## src/rtl/key_event_filter.sv

```systemverilog
// Per-key conditioner for the raw push-button lines.
// Each channel is synchronised and debounced, then produces a level and press, release and auto-repeat pulses.
module key_event_filter #(
  parameter int unsigned NUM_KEYS        = 4,
  parameter bit          ACTIVE_LOW      = 1'b0,
  parameter int unsigned DEBOUNCE_CYCLES = 50000,
  parameter int unsigned REPEAT_DELAY    = 25000000,
  parameter int unsigned REPEAT_PERIOD   = 5000000
) (
  input  logic                clock,
  input  logic                reset,
  input  logic [NUM_KEYS-1:0] key,
  output logic [NUM_KEYS-1:0] key_state,
  output logic [NUM_KEYS-1:0] key_pressed,
  output logic [NUM_KEYS-1:0] key_released,
  output logic [NUM_KEYS-1:0] key_repeat
);

  localparam int unsigned DB_W        = $clog2(DEBOUNCE_CYCLES + 1);
  localparam int unsigned DB_LAST     = DEBOUNCE_CYCLES - 1;
  localparam int unsigned RP_MAX      = (REPEAT_DELAY > REPEAT_PERIOD) ? REPEAT_DELAY : REPEAT_PERIOD;
  localparam int unsigned RP_W        = $clog2(RP_MAX + 1);
  localparam int unsigned DELAY_LOAD  = (REPEAT_DELAY > 0) ? REPEAT_DELAY - 1 : 0;
  localparam int unsigned PERIOD_LOAD = REPEAT_PERIOD - 1;
  localparam bit          REPEAT_EN   = (REPEAT_DELAY != 0);

  typedef enum logic [1:0] {
    RPT_IDLE   = 2'd0,
    RPT_DELAY  = 2'd1,
    RPT_REPEAT = 2'd2
  } rpt_state_e;

  logic [NUM_KEYS-1:0] key_c;

  // Polarity correction ahead of the synchroniser so every later stage sees 1 = pressed.
  assign key_c = ACTIVE_LOW ? ~key : key;

  genvar g;
  for (g = 0; g < int'(NUM_KEYS); g++) begin : g_chan
    logic            sync1_q, sync2_q;
    logic [DB_W-1:0] db_cnt_q, db_cnt_d;
    logic            state_q, state_d;
    logic            press_q, press_d;
    logic            rel_q, rel_d;
    logic            rpt_q, rpt_d;
    logic [RP_W-1:0] rp_cnt_q, rp_cnt_d;
    rpt_state_e      fsm_q, fsm_d;
    logic            toggle_c;

    // State register for synchroniser, debounce, pulses and repeat FSM.
    always_ff @(posedge clock) begin
      if (reset) begin
        sync1_q  <= 1'b0;
        sync2_q  <= 1'b0;
        db_cnt_q <= '0;
        state_q  <= 1'b0;
        press_q  <= 1'b0;
        rel_q    <= 1'b0;
        rpt_q    <= 1'b0;
        rp_cnt_q <= '0;
        fsm_q    <= RPT_IDLE;
      end else begin
        sync1_q  <= key_c[g];
        sync2_q  <= sync1_q;
        db_cnt_q <= db_cnt_d;
        state_q  <= state_d;
        press_q  <= press_d;
        rel_q    <= rel_d;
        rpt_q    <= rpt_d;
        rp_cnt_q <= rp_cnt_d;
        fsm_q    <= fsm_d;
      end
    end

    // Next-state logic: debounce accepts a change after DEBOUNCE_CYCLES consecutive mismatches.
    always_comb begin
      db_cnt_d = '0;
      state_d  = state_q;
      toggle_c = 1'b0;
      press_d  = 1'b0;
      rel_d    = 1'b0;
      rpt_d    = 1'b0;
      rp_cnt_d = rp_cnt_q;
      fsm_d    = fsm_q;

      if (sync2_q != state_q) begin
        if (db_cnt_q == DB_W'(DB_LAST)) begin
          toggle_c = 1'b1;
          state_d  = ~state_q;
        end else begin
          db_cnt_d = db_cnt_q + DB_W'(1);
        end
      end

      press_d = toggle_c & ~state_q;
      rel_d   = toggle_c & state_q;

      // A release wins over everything so no repeat can land in the release cycle.
      if (rel_d) begin
        fsm_d    = RPT_IDLE;
        rp_cnt_d = '0;
      end else begin
        case (fsm_q)
          RPT_IDLE: begin
            if (press_d && REPEAT_EN) begin
              fsm_d    = RPT_DELAY;
              rp_cnt_d = RP_W'(DELAY_LOAD);
            end
          end
          RPT_DELAY, RPT_REPEAT: begin
            if (rp_cnt_q == '0) begin
              rpt_d    = 1'b1;
              fsm_d    = RPT_REPEAT;
              rp_cnt_d = RP_W'(PERIOD_LOAD);
            end else begin
              rp_cnt_d = rp_cnt_q - RP_W'(1);
            end
          end
          default: begin
            fsm_d    = RPT_IDLE;
            rp_cnt_d = '0;
          end
        endcase
      end
    end

    assign key_state[g]    = state_q;
    assign key_pressed[g]  = press_q;
    assign key_released[g] = rel_q;
    assign key_repeat[g]   = rpt_q;
  end

endmodule

```

## config.mk

```make
export PLATFORM = ihp-sg13g2
export DESIGN_NAME = key_event_filter
export DESIGN_NICKNAME = d
export VERILOG_FILES = /design/src/rtl/key_event_filter.sv
export SDC_FILE = /design/constraint.sdc
export NUM_CORES = 1
export LEC_CHECK = 0
export ABC_AREA = 1
export BUFFER_PORTS_ARGS = -buffer_cell sg13g2_buf_2
export CAP_MARGIN = 20
export CORE_ASPECT_RATIO = 0.5
export CORE_MARGIN = 20
export CORE_UTILIZATION = 55
export DETAILED_ROUTE_END_ITERATION = 6
export GPL_TIMING_DRIVEN = 1
export PLACE_DENSITY = 0.79
export SLEW_MARGIN = 40
export SYNTH_ARGS = -nofsm -noshare
export SYNTH_HDL_FRONTEND = slang
export SYNTH_SLANG_ARGS = --single-unit
```

## constraint.sdc

```tcl
create_clock -name clock -period 2.1 [get_ports clock]
set_clock_uncertainty 0.1 [all_clocks]
set_input_delay 0.42 -clock clock [delete_from_list [all_inputs] [get_ports clock]]
set_output_delay 0.42 -clock clock [all_outputs]
set_load 0.05 [all_outputs]
```

==> flow_metrics.tcl, run 1 <==
set metrics [dict create \
    status "finished with violations" \
    violations "fanout limit" \
    synth_area_um2 18300 \
    vias 8450 \
    cts_setup_buffers 0 \
    crit_chain "nand2_1 -> nor2b_1 -> nand2_2 -> inv_1 -> nand4_1 -> nand2b_1 -> nand2_1 -> buf_1 -> buf_1 -> nand2_1 -> xnor2_1 -> nor2_1" \
    slew_violations 0 \
    final_core_util_pct 66.4 \
    die_h_um 169 \
    drt_iter0_markers 469 \
    fin_nets 1501 \
    ant_nets 0 \
    r2r_cells 12 \
    cts_resized 0 \
    min_to "g_chan[3].sync1_q$_SDFF_PP0_" \
    power_density_nw_per_um2 400 \
    grt_pass1_wl_um 49800 \
    holdBufCountCts 0 \
    tightest_slew_ps 374 \
    slew_headroom_pct 85.1 \
    setup_viol 0 \
    post-dp-hpwl_um 21500 \
    yosysUniqueCellTypes 34 \
    final.min_clock_period_ps 1950 \
    core_um2 32200 \
    die_w_um 298 \
    place.gp.congestion 0.462 \
    postSynthAreaPerCell_um2 14.9 \
    cts_tree "built" \
    slowest_stage "dfrbpq_1" \
    first_pass_iters 5 \
    maxCapViolCount 0 \
    well_tap_count 0 \
    p_leak_nw 790 \
    start_util_pct 56.9 \
    grt_pass1_vias 8341 \
    synth_top_area_share_pct 52.5 \
    cp.required_ps 2250 \
    ys_ff_latch 196 \
    critPathCaptureType "register" \
    wl_metal2_um 16400 \
    syn2layout_area_growth_pct 16.7 \
    dr_wl_metal3_um 11400 \
    ys_seq_area_share_pct 52.5 \
    grt_max_degree 17 \
    crit-reg2reg-launch "g_chan[2].db_cnt_q[0]$_SDFF_PP0_" \
    setup.worst_path.start_class "register" \
    holdPathStages 2 \
    overflow 0 \
    cts_buffers 49 \
    irDropWorstVdd_mv 8.66 \
    hold_ws_ps 101 \
    r2r_slack_ps 150 \
    path_max_fanout 7 \
    clock_latency_ps 370 \
    final.setup.tns_ps 0 \
    n_antenna_cell 0 \
    clock.fmax_mhz 513 \
    crit_top_cell "nand2_1" \
    finalHoldViolations 0 \
    critPathKind "register to register" \
    die_area_um2 50400 \
    r2r-end "g_chan[2].rp_cnt_q[23]$_SDFFE_PP0P_" \
    holdCritStartpoint "key[3]" \
    via_per_inst 5.64 \
    rsz0062_at_grt "false" \
    clk_pin_slew_worst_paths_ps 30 \
    antenna_found_initial 0 \
    period_share_pct 92.8 \
    syn-instance-count 1230 \
    total_power_mw 8.55 \
    drive_above_1_share_pct 8.48 \
    ys_top_cells_by_area "dfrbpq_1 52%, nand2_1 7.5%, nor2_1 6.5%, a21oi_1 6.1%, o21ai_1 4.0%" \
    wirelength_um 29400 \
    cpPeakStageDelay_ps 200 \
    clock-sinks 196 \
    ys_warn_count 1 \
    hold_class "input port to register" \
    wl_per_cell_um 19.6 \
    drcViolationCount 0 \
    wl_metal4_um 1490 \
    synth_largest_area_cell "dfrbpq_1" \
    fanout_violations 1 \
    cts_max_level 5 \
    ios 22 \
    rows 33 \
    grt.total_usage_pct 7.86 \
    clockBufferDepth 3 \
    arrival_ps 2100 \
    clk_root_buffer_cell "buf_8" \
    io_buffers 21 \
]
## routing by layer
layer   track usage (%)  part of all wire, %  vias to the layer above
Metal1                -                    -                     4487
Metal2             21.2                   56                     3695
Metal3             11.2                   39                      266
Metal4            0.295                  5.1                        2
Metal5                0                 0.12                        -
## layout make-up
| cell class | instances | area, µm² |
|---|---|---|
| Fill cell | 1574 | 10800 |
| Clock inverter | 4 | 21.8 |
| Tie cell | 196 | 1420 |
| Sequential cell | 196 | 9600 |
| Timing Repair Buffer | 69 | 548 |
| Inverter | 129 | 713 |
| Multi-Input combinational cell | 854 | 7550 |
| Clock buffer | 49 | 1500 |
## state kept, by name, indices dropped and copies added, names as in the netlist
register	count
g_chan.sync2_q	4
g_chan.db_cnt_q	64
g_chan.sync1_q	4
g_chan.fsm_q	8
g_chan.state_q	4
g_chan.press_q	4
g_chan.rp_cnt_q	100
g_chan.rel_q	4
g_chan.rpt_q	4
## synth_stat cells
| cell type | n |
|---|---|
| nor2b_2 | 3 |
| a221oi_1 | 2 |
| o21ai_1 | 80 |
| and3_1 | 1 |
| nand3_1 | 33 |
| nand2_1 | 189 |
| xor2_1 | 10 |
| nor3_2 | 8 |
| nand2b_1 | 17 |
| tiehi | 1 |
| a21oi_2 | 1 |
| inv_1 | 123 |
| nor3_1 | 75 |
| nand4_1 | 8 |
| dfrbpq_1 | 196 |
| nand2_2 | 14 |
| nor4_2 | 2 |
| nand3b_1 | 8 |
| a22oi_1 | 6 |
| nor2_2 | 20 |
| buf_2 | 4 |
| nor2b_1 | 33 |
| buf_1 | 40 |
| buf_8 | 2 |
| nand2b_2 | 1 |
| buf_4 | 4 |
| nor4_1 | 13 |
| nor2_1 | 165 |
| inv_2 | 6 |
| a21o_1 | 7 |
| and2_1 | 11 |
| or2_1 | 5 |
| xnor2_1 | 19 |
| a21oi_1 | 123 |
## logic make-up after synthesis
group / count (synthesis) / share of synthesized area (%)
xor+xnor: 29 / 2.30
flops: 196 / 52.5
simple gates: 606 / 27.8
compound gates: 219 / 11.1
other cells: 1 / 0.0397
buf+inv: 179 / 6.26
## worst max-delay path: cells and delay by family (launching register included)
kind,cells,cell delay [ps]
simple gates,8,950
flops,1,200
buf+inv,3,450
xor+xnor,1,120
## where the power goes
part,total [mW],internal [mW],switching [mW]
Combinational,0.0949,0.0150,0.0798
Sequential,5.07,5.06,0.00223
Clock,3.39,2.27,1.12
Total,8.55,7.34,1.21
## stage by stage
| step | instance area [µm²] | worst slack [ps] | instances |
|---|---|---|---|
| finish | 21400 | 151 | 1497 |
| detailed placement | 19800 | 211 | 1442 |
| global route | 21400 | 16.3 | 1497 |
| global placement | 19800 | 341 | 1442 |
| CTS | 21300 | 166 | 1495 |
| floorplan | 19700 | 555 | 1425 |
## layout by cell type (no fill, tap or decap), types with 46 or more instances in the layout
master and n:
nand2_1 189, a21oi_1 123, nor3_1 75, tiehi 196
inv_1 127, nor2_1 165, buf_1 46, o21ai_1 80
dfrbpq_1 196
## worst max-delay path by stage
stage	start	endpoint	depth (start not counted)
2_1_floorplan	g_chan[1].rp_cnt_q[0]$_SDFFE_PP0P_	g_chan[1].rp_cnt_q[23]$_SDFFE_PP0P_	12
3_3_place_gp	g_chan[2].rp_cnt_q[0]$_SDFFE_PP0P_	g_chan[2].fsm_q[1]$_SDFFE_PP0P_	10
3_5_place_dp	g_chan[2].rp_cnt_q[0]$_SDFFE_PP0P_	g_chan[2].rp_cnt_q[23]$_SDFFE_PP0P_	10
4_1_cts	g_chan[2].rp_cnt_q[0]$_SDFFE_PP0P_	g_chan[2].rp_cnt_q[23]$_SDFFE_PP0P_	10
5_1_grt	g_chan[2].db_cnt_q[0]$_SDFF_PP0_	g_chan[2].rp_cnt_q[23]$_SDFFE_PP0P_	12
6_report	g_chan[2].db_cnt_q[0]$_SDFF_PP0_	g_chan[2].rp_cnt_q[23]$_SDFFE_PP0P_	12
(Power assumes the default switching activity.)
==> run 2: changes to the inputs <==
--- a/config.mk
+++ b/config.mk
@@ -6,15 +6,15 @@
 export NUM_CORES = 1
 export LEC_CHECK = 0
 export ABC_AREA = 1
-export BUFFER_PORTS_ARGS = -buffer_cell sg13g2_buf_2
 export CAP_MARGIN = 20
 export CORE_ASPECT_RATIO = 0.5
 export CORE_MARGIN = 20
 export CORE_UTILIZATION = 55
 export DETAILED_ROUTE_END_ITERATION = 6
+export DONT_BUFFER_PORTS = 1
 export GPL_TIMING_DRIVEN = 1
-export PLACE_DENSITY = 0.79
-export SLEW_MARGIN = 40
+export PLACE_DENSITY = 0.78
+export SLEW_MARGIN = 15
 export SYNTH_ARGS = -nofsm -noshare
 export SYNTH_HDL_FRONTEND = slang
 export SYNTH_SLANG_ARGS = --single-unit
==> run 2 against run 1 <==
Net effect: the flow still finishes with violations (fanout limit); design area down 0.99%; sequential share of layout area increased by 0.45 points; count of clock-buffer cells in the layout unchanged; wire length down 4.9%; sequential power is essentially flat; maximum frequency is 4.6% higher; largest cell class unchanged; die area unchanged; setup slack better by 85 ps; combinational power shrank 7.5%.
==> flow_metrics.tcl, run 2 (same netlist as run 1, synthesis figures left out) <==
set metrics [dict create \
    regMostFlops "g_chan.rp_cnt_q" \
    well_tap_count 0 \
    n_antenna_cell 0 \
    rows 33 \
    cts_buffers 49 \
    first_pass_iters 4 \
    overflow 0 \
    clock.fmax_mhz 537 \
    swShare_pct 14.0 \
    r2r_cells 12 \
    drcViolationCount 0 \
    holdCritStartpoint "reset" \
    clk_root_buffer_cell "buf_8" \
    grt_pass1_wl_um 47900 \
    die_h_um 169 \
    drive_above_1_share_pct 7.20 \
    hold_class "input port to register" \
    critPathCaptureType "register" \
    vias 8207 \
    clkPwrFrac_pct 39.7 \
    violations "fanout limit" \
    grt_max_degree 20 \
    switchingPower_mw 1.20 \
    crit_top_cell "nand2_1" \
    die_w_um 298 \
    clockBufferDepth 3 \
    antenna_found_initial 0 \
    multiInputGateArea_um2 7560 \
    setup.worst_path.start_class "register" \
    clock_latency_ps 370 \
    largest_register_ffs 100 \
    combPwrFrac_pct 1.0 \
    crit-reg2reg-launch "g_chan[2].db_cnt_q[0]$_SDFF_PP0_" \
    p_int_mw 7.34 \
    final.setup.tns_ps 0 \
    rsz0062_at_grt "false" \
    dr_wl_metal3_um 11200 \
    seqPwrFrac_pct 59.3 \
    fanout_violations 1 \
    setup_viol 0 \
    layout_common_cells "196 x dfrbpq_1, 196 x tiehi, 189 x nand2_1, 165 x nor2_1, 127 x inv_1" \
    dp.cells 1416 \
    core_um2 32200 \
    crit_chain "nand2_1 -> nor2b_2 -> nand2_2 -> inv_1 -> nand4_1 -> nand2b_1 -> nand2_1 -> buf_1 -> buf_1 -> nand2_1 -> nand2_2 -> a21oi_1" \
    wl_per_cell_um 19.0 \
    syn2layout_area_growth_pct 15.6 \
    ios 22 \
    status "finished with violations" \
    maxCapViolCount 0 \
    grt_pass1_vias 8275 \
    cpPeakStageDelay_ps 200 \
    place.gp.congestion 0.459 \
    wl_metal2_um 15600 \
    drt_iter0_markers 377 \
    r2r-end "g_chan[2].fsm_q[1]$_SDFFE_PP0P_" \
    finalHoldViolations 0 \
    grt.total_usage_pct 7.54 \
    wirelength_um 27900 \
    cpLargestDelayFamily "simple AND/OR/NAND/NOR gates" \
    io_buffers 0 \
    start_util_pct 56.9 \
    slew_violations 0 \
    clock-sinks 196 \
    fin_cells 1472 \
    clk_pin_slew_worst_paths_ps 30 \
    die_area_um2 50400 \
    min_to "g_chan[3].sync2_q$_SDFF_PP0_" \
    via_per_inst 5.58 \
    slew_headroom_pct 85.1 \
    cp.required_ps 2250 \
    post-dp-hpwl_um 20600 \
    seqCellArea_um2 9600 \
    final.min_clock_period_ps 1860 \
    fin_nets 1476 \
    nFillCells 1542 \
    hold_ws_ps 15.3 \
    period_share_pct 88.7 \
    cts_tree "built" \
    tightest_slew_ps 375 \
    wl_metal4_um 1180 \
    path_max_fanout 7 \
    r2r_slack_ps 240 \
    reg_top3 "g_chan.rp_cnt_q (100), g_chan.db_cnt_q (64), g_chan.fsm_q (8)" \
    worst-path-buf-inv 3 \
    p_leak_nw 805 \
    holdPathStages 1 \
    cts_max_level 5 \
    arrival_ps 2010 \
    irDropWorstVdd_mv 8.10 \
    ant_nets 0 \
    power_density_nw_per_um2 404 \
    slowest_stage "dfrbpq_1" \
    critPathKind "register to register" \
    routed.top_layer "Metal5" \
]
-- run 2: cell types whose count changed in the layout (fill, tap and decap cells not counted) --
cell and delta:
nor2b_2 +1, dlygate4sd3_1 +1, buf_1 -3, buf_2 -22
nand2b_2 +1, buf_4 -1, nand2b_1 -1, nor2b_1 -1
-- run 2: final cells by class --
type	count	share of cell area, %
clock buffer	49	7.11
clock inverter	4	0.103
inverter	129	3.37
multi-input combinational	854	35.7
sequential	196	45.4
tie	196	6.73
timing repair buffer	44	1.55
-- run 2: worst max path at each step --
stage                                                      to                               start  slack, ps  depth (start not counted)
after floorplan           g_chan[1].rp_cnt_q[23]$_SDFFE_PP0P_  g_chan[1].rp_cnt_q[0]$_SDFFE_PP0P_        560                         12
after global placement    g_chan[3].rp_cnt_q[18]$_SDFFE_PP0P_    g_chan[3].db_cnt_q[0]$_SDFF_PP0_        320                         12
after detailed placement  g_chan[2].rp_cnt_q[23]$_SDFFE_PP0P_  g_chan[2].rp_cnt_q[0]$_SDFFE_PP0P_        220                         10
after CTS                 g_chan[2].rp_cnt_q[23]$_SDFFE_PP0P_  g_chan[2].rp_cnt_q[0]$_SDFFE_PP0P_        220                         10
after global routing      g_chan[3].rp_cnt_q[18]$_SDFFE_PP0P_    g_chan[3].db_cnt_q[1]$_SDFF_PP0_         10                         12
final                         g_chan[2].fsm_q[1]$_SDFFE_PP0P_    g_chan[2].db_cnt_q[0]$_SDFF_PP0_        240                         12
-- run 2: power groups by stage --
stage	logic, mW	clock network (mW)	registers [mW]
after floorplan	0.0687	0	5.11
after detailed placement	0.0804	0	5.11
after global placement	0.0793	0	5.11
after CTS	0.0808	3.44	5.06
after global routing	0.104	3.58	5.06
final	0.0878	3.39	5.07
-- run 2: per-layer routing --
metal   global-route usage (%)  up-vias
Metal1                       -     4440
Metal2                    19.7     3532
Metal3                    11.3      233
Metal4                   0.156        2
Metal5                       0        -
-- run 2: repair_timing --
item	4_1_cts	5_1_grt
hold endpoints to repair	0	1
endpoints found under the setup margin	0	3
gates resized for setup	0	2
hold buffers	0	1
setup buffers	0	2
-- run 2: stage by stage --
| stage | setup slack (ps) | instance area [µm²] | utilization [%] | power, mW |
|---|---|---|---|---|
| 4_1_cts | 217 | 21100 | 65.7 | 8.58 |
| 3_5_place_dp | 224 | 19600 | 60.9 | 5.19 |
| 3_3_place_gp | 317 | 19600 | 60.9 | 5.19 |
| 2_1_floorplan | 555 | 19700 | - | 5.18 |
| 6_report | 236 | 21100 | 65.8 | 8.54 |
| 5_1_grt | 12.6 | 21100 | 65.8 | 8.75 |
==> run 3: changes to the inputs <==
--- a/config.mk
+++ b/config.mk
@@ -7,14 +7,15 @@
 export LEC_CHECK = 0
 export ABC_AREA = 1
 export CAP_MARGIN = 20
+export CELL_PAD_IN_SITES_DETAIL_PLACEMENT = 0
+export CELL_PAD_IN_SITES_GLOBAL_PLACEMENT = 1
 export CORE_ASPECT_RATIO = 0.5
 export CORE_MARGIN = 20
-export CORE_UTILIZATION = 55
+export CORE_UTILIZATION = 50
 export DETAILED_ROUTE_END_ITERATION = 6
 export DONT_BUFFER_PORTS = 1
 export GPL_TIMING_DRIVEN = 1
-export PLACE_DENSITY = 0.78
-export SLEW_MARGIN = 15
+export PLACE_DENSITY = 0.87
 export SYNTH_ARGS = -nofsm -noshare
 export SYNTH_HDL_FRONTEND = slang
 export SYNTH_SLANG_ARGS = --single-unit
==> constraint.sdc (replaced) <==
create_clock -name clock -period 2.1 [get_ports clock]
set_clock_uncertainty 0.1 [all_clocks]
set_input_delay 0.315 -clock clock [delete_from_list [all_inputs] [get_ports clock]]
set_output_delay 0.315 -clock clock [all_outputs]
set_load 0.05 [all_outputs]
==> run 3 against run 2 <==
Net effect: the run still ends with fanout limit unresolved; combinational power rose by 11%; final cell count rose by 0.48%; critical endpoint is now g_chan[3].rp_cnt_q[2]$_SDFFE_PP0P_; critical path type unchanged; global-route usage fell by 0.58 points; largest power group unchanged.
==> flow_metrics.tcl, run 3 (same netlist as run 1, synthesis figures left out) <==
set metrics [dict create \
    path_max_fanout 8 \
    clock_latency_ps 370 \
    crit-reg2reg-launch "g_chan[3].db_cnt_q[0]$_SDFF_PP0_" \
    io_buffers 0 \
    crit_start "g_chan[3].db_cnt_q[0]$_SDFF_PP0_" \
    grt.total_usage_pct 6.96 \
    die_area_um2 54400 \
    rows 35 \
    drive_above_1_share_pct 7.10 \
    p_leak_nw 1010 \
    period_share_pct 90.7 \
    core_um2 35800 \
    clk_pin_slew_worst_paths_ps 30 \
    reg_top3 "g_chan.rp_cnt_q (100), g_chan.db_cnt_q (64), g_chan.fsm_q (8)" \
    cts_buffers 49 \
    syn2layout_area_growth_pct 16.0 \
    arrival_ps 2050 \
    via_per_inst 5.50 \
    start_util_pct 51.2 \
    maxCapViolCount 0 \
    antenna_found_initial 0 \
    ant_nets 0 \
    tightest_slew_ps 361 \
    irDropWorstVdd_mv 5.46 \
    grt_pass1_wl_um 47600 \
    final.min_clock_period_ps 1900 \
    place_ws_ps 250 \
    clock.fmax_mhz 525 \
    finalHoldViolations 0 \
    drcViolationCount 0 \
    power_density_nw_per_um2 404 \
    clk_root_buffer_cell "buf_8" \
    clock-sinks 196 \
    setup_viol 0 \
    crit_top_cell "nand2_1" \
    post-dp-hpwl_um 20700 \
    drt_iter0_markers 329 \
    final.setup.tns_ps 0 \
    wirelength_um 28300 \
    critPathCaptureType "register" \
    holdCritStartpoint "reset" \
    overflow 0 \
    cp.required_ps 2240 \
    ios 22 \
    cts_tree "built" \
    slew_headroom_pct 85.6 \
    crit_chain "nand2_1 -> nor2b_1 -> nand2_1 -> inv_1 -> nand4_1 -> nand2b_1 -> nand2_2 -> inv_2 -> buf_2 -> o21ai_1 -> a21oi_1" \
    final_core_util_pct 59.4 \
    die_w_um 311 \
    critPathKind "register to register" \
    cpLargestDelayFamily "simple AND/OR/NAND/NOR gates" \
    largest_register_ffs 100 \
    cts_resized 0 \
    status "finished with violations" \
    fin_nets 1483 \
    setup_ws_ps 196 \
    hold_class "input port to register" \
    clockBufferDepth 3 \
    first_pass_iters 4 \
    n_antenna_cell 0 \
    violations "fanout limit" \
    rsz0062_at_grt "false" \
    well_tap_count 0 \
    die_h_um 175 \
    final_area_um2 21200 \
    vias 8134 \
    dpl-instance-area_um2 19600 \
    grt_max_degree 17 \
    cpPeakStageDelay_ps 220 \
    wl_per_cell_um 19.2 \
    regMostFlops "g_chan.rp_cnt_q" \
    place.gp.congestion 0.469 \
    fanout_violations 1 \
    worst-path-buf-inv 3 \
    slew_violations 0 \
    layout_common_cells "196 x dfrbpq_1, 196 x tiehi, 189 x nand2_1, 165 x nor2_1, 127 x inv_1" \
    grt_pass1_vias 8172 \
    slowest_stage "nand2b_1" \
    setup.worst_path.start_class "register" \
    cts_max_level 5 \
]
==> run 3: cell types whose count changed in the layout (fill, tap and decap cells not counted), sizes merged <==
cell,delta
dlygate4sd3,+4
buf,+3
==> run 3: what timing repair did <==
action                                 CTS  global route
endpoints found under the hold margin   17             0
setup buffers                            0             0
hold buffers                             5             0
==> run 3: area by class of cell <==
cell class,count,area (µm²)
multi-input cells,854,7550
fillers,1887,14500
clock inverters,4,21.8
flip-flops and latches,196,9600
tie cells,196,1420
clock buffers,49,1500
inverters,129,713
repair buffers,51,417
==> run 3: tightest hold or removal path, cell delays in order <==
cell	delay (ps)
a21oi_1	20
nand2_1	80
nor3_1	50
==> run 3: through the flow <==
stage | power (mW) | hold WS [ps] | instances
CTS | 8.62 | 36.7 | 1477
detailed placement | 5.19 | 149 | 1419
global route | 8.79 | 55.9 | 1479
finish | 8.57 | 44.1 | 1479
global placement | 5.19 | 149 | 1419
floorplan | 5.18 | 146 | 1425
==> run 3: metal layers <==
metal | up-vias | track usage [%] | share of wire, % | wire, µm
Metal1 | 4434 | - | - | -
Metal2 | 3584 | 17.9 | 56 | 15900
Metal3 | 116 | 10.7 | 42 | 11900
Metal4 | 0 | 0 | 2.0 | 574
Metal5 | - | 0 | 0 | 0
==> run 3: path summary, 6_finish.rpt <==
| check | endpoint | slack, ps | depth (start not counted) |
|---|---|---|---|
| setup / recovery | g_chan[3].rp_cnt_q[2]$_SDFFE_PP0P_ | 200 | 11 |
| hold / removal | g_chan[1].db_cnt_q[4]$_SDFF_PP0_ | 40 | 3 |
| setup reg to reg | g_chan[3].rp_cnt_q[2]$_SDFFE_PP0P_ | 200 | 11 |
| hold reg to reg | g_chan[0].sync2_q$_SDFF_PP0_ | 160 | 1 |
==> run 3: power breakdown <==
| part | switching, mW | internal, mW |
|---|---|---|
| combinational | 0.0805 | 0.0171 |
| clock | 1.14 | 2.27 |
| sequential | 0.00198 | 5.06 |
| total | 1.22 | 7.35 |
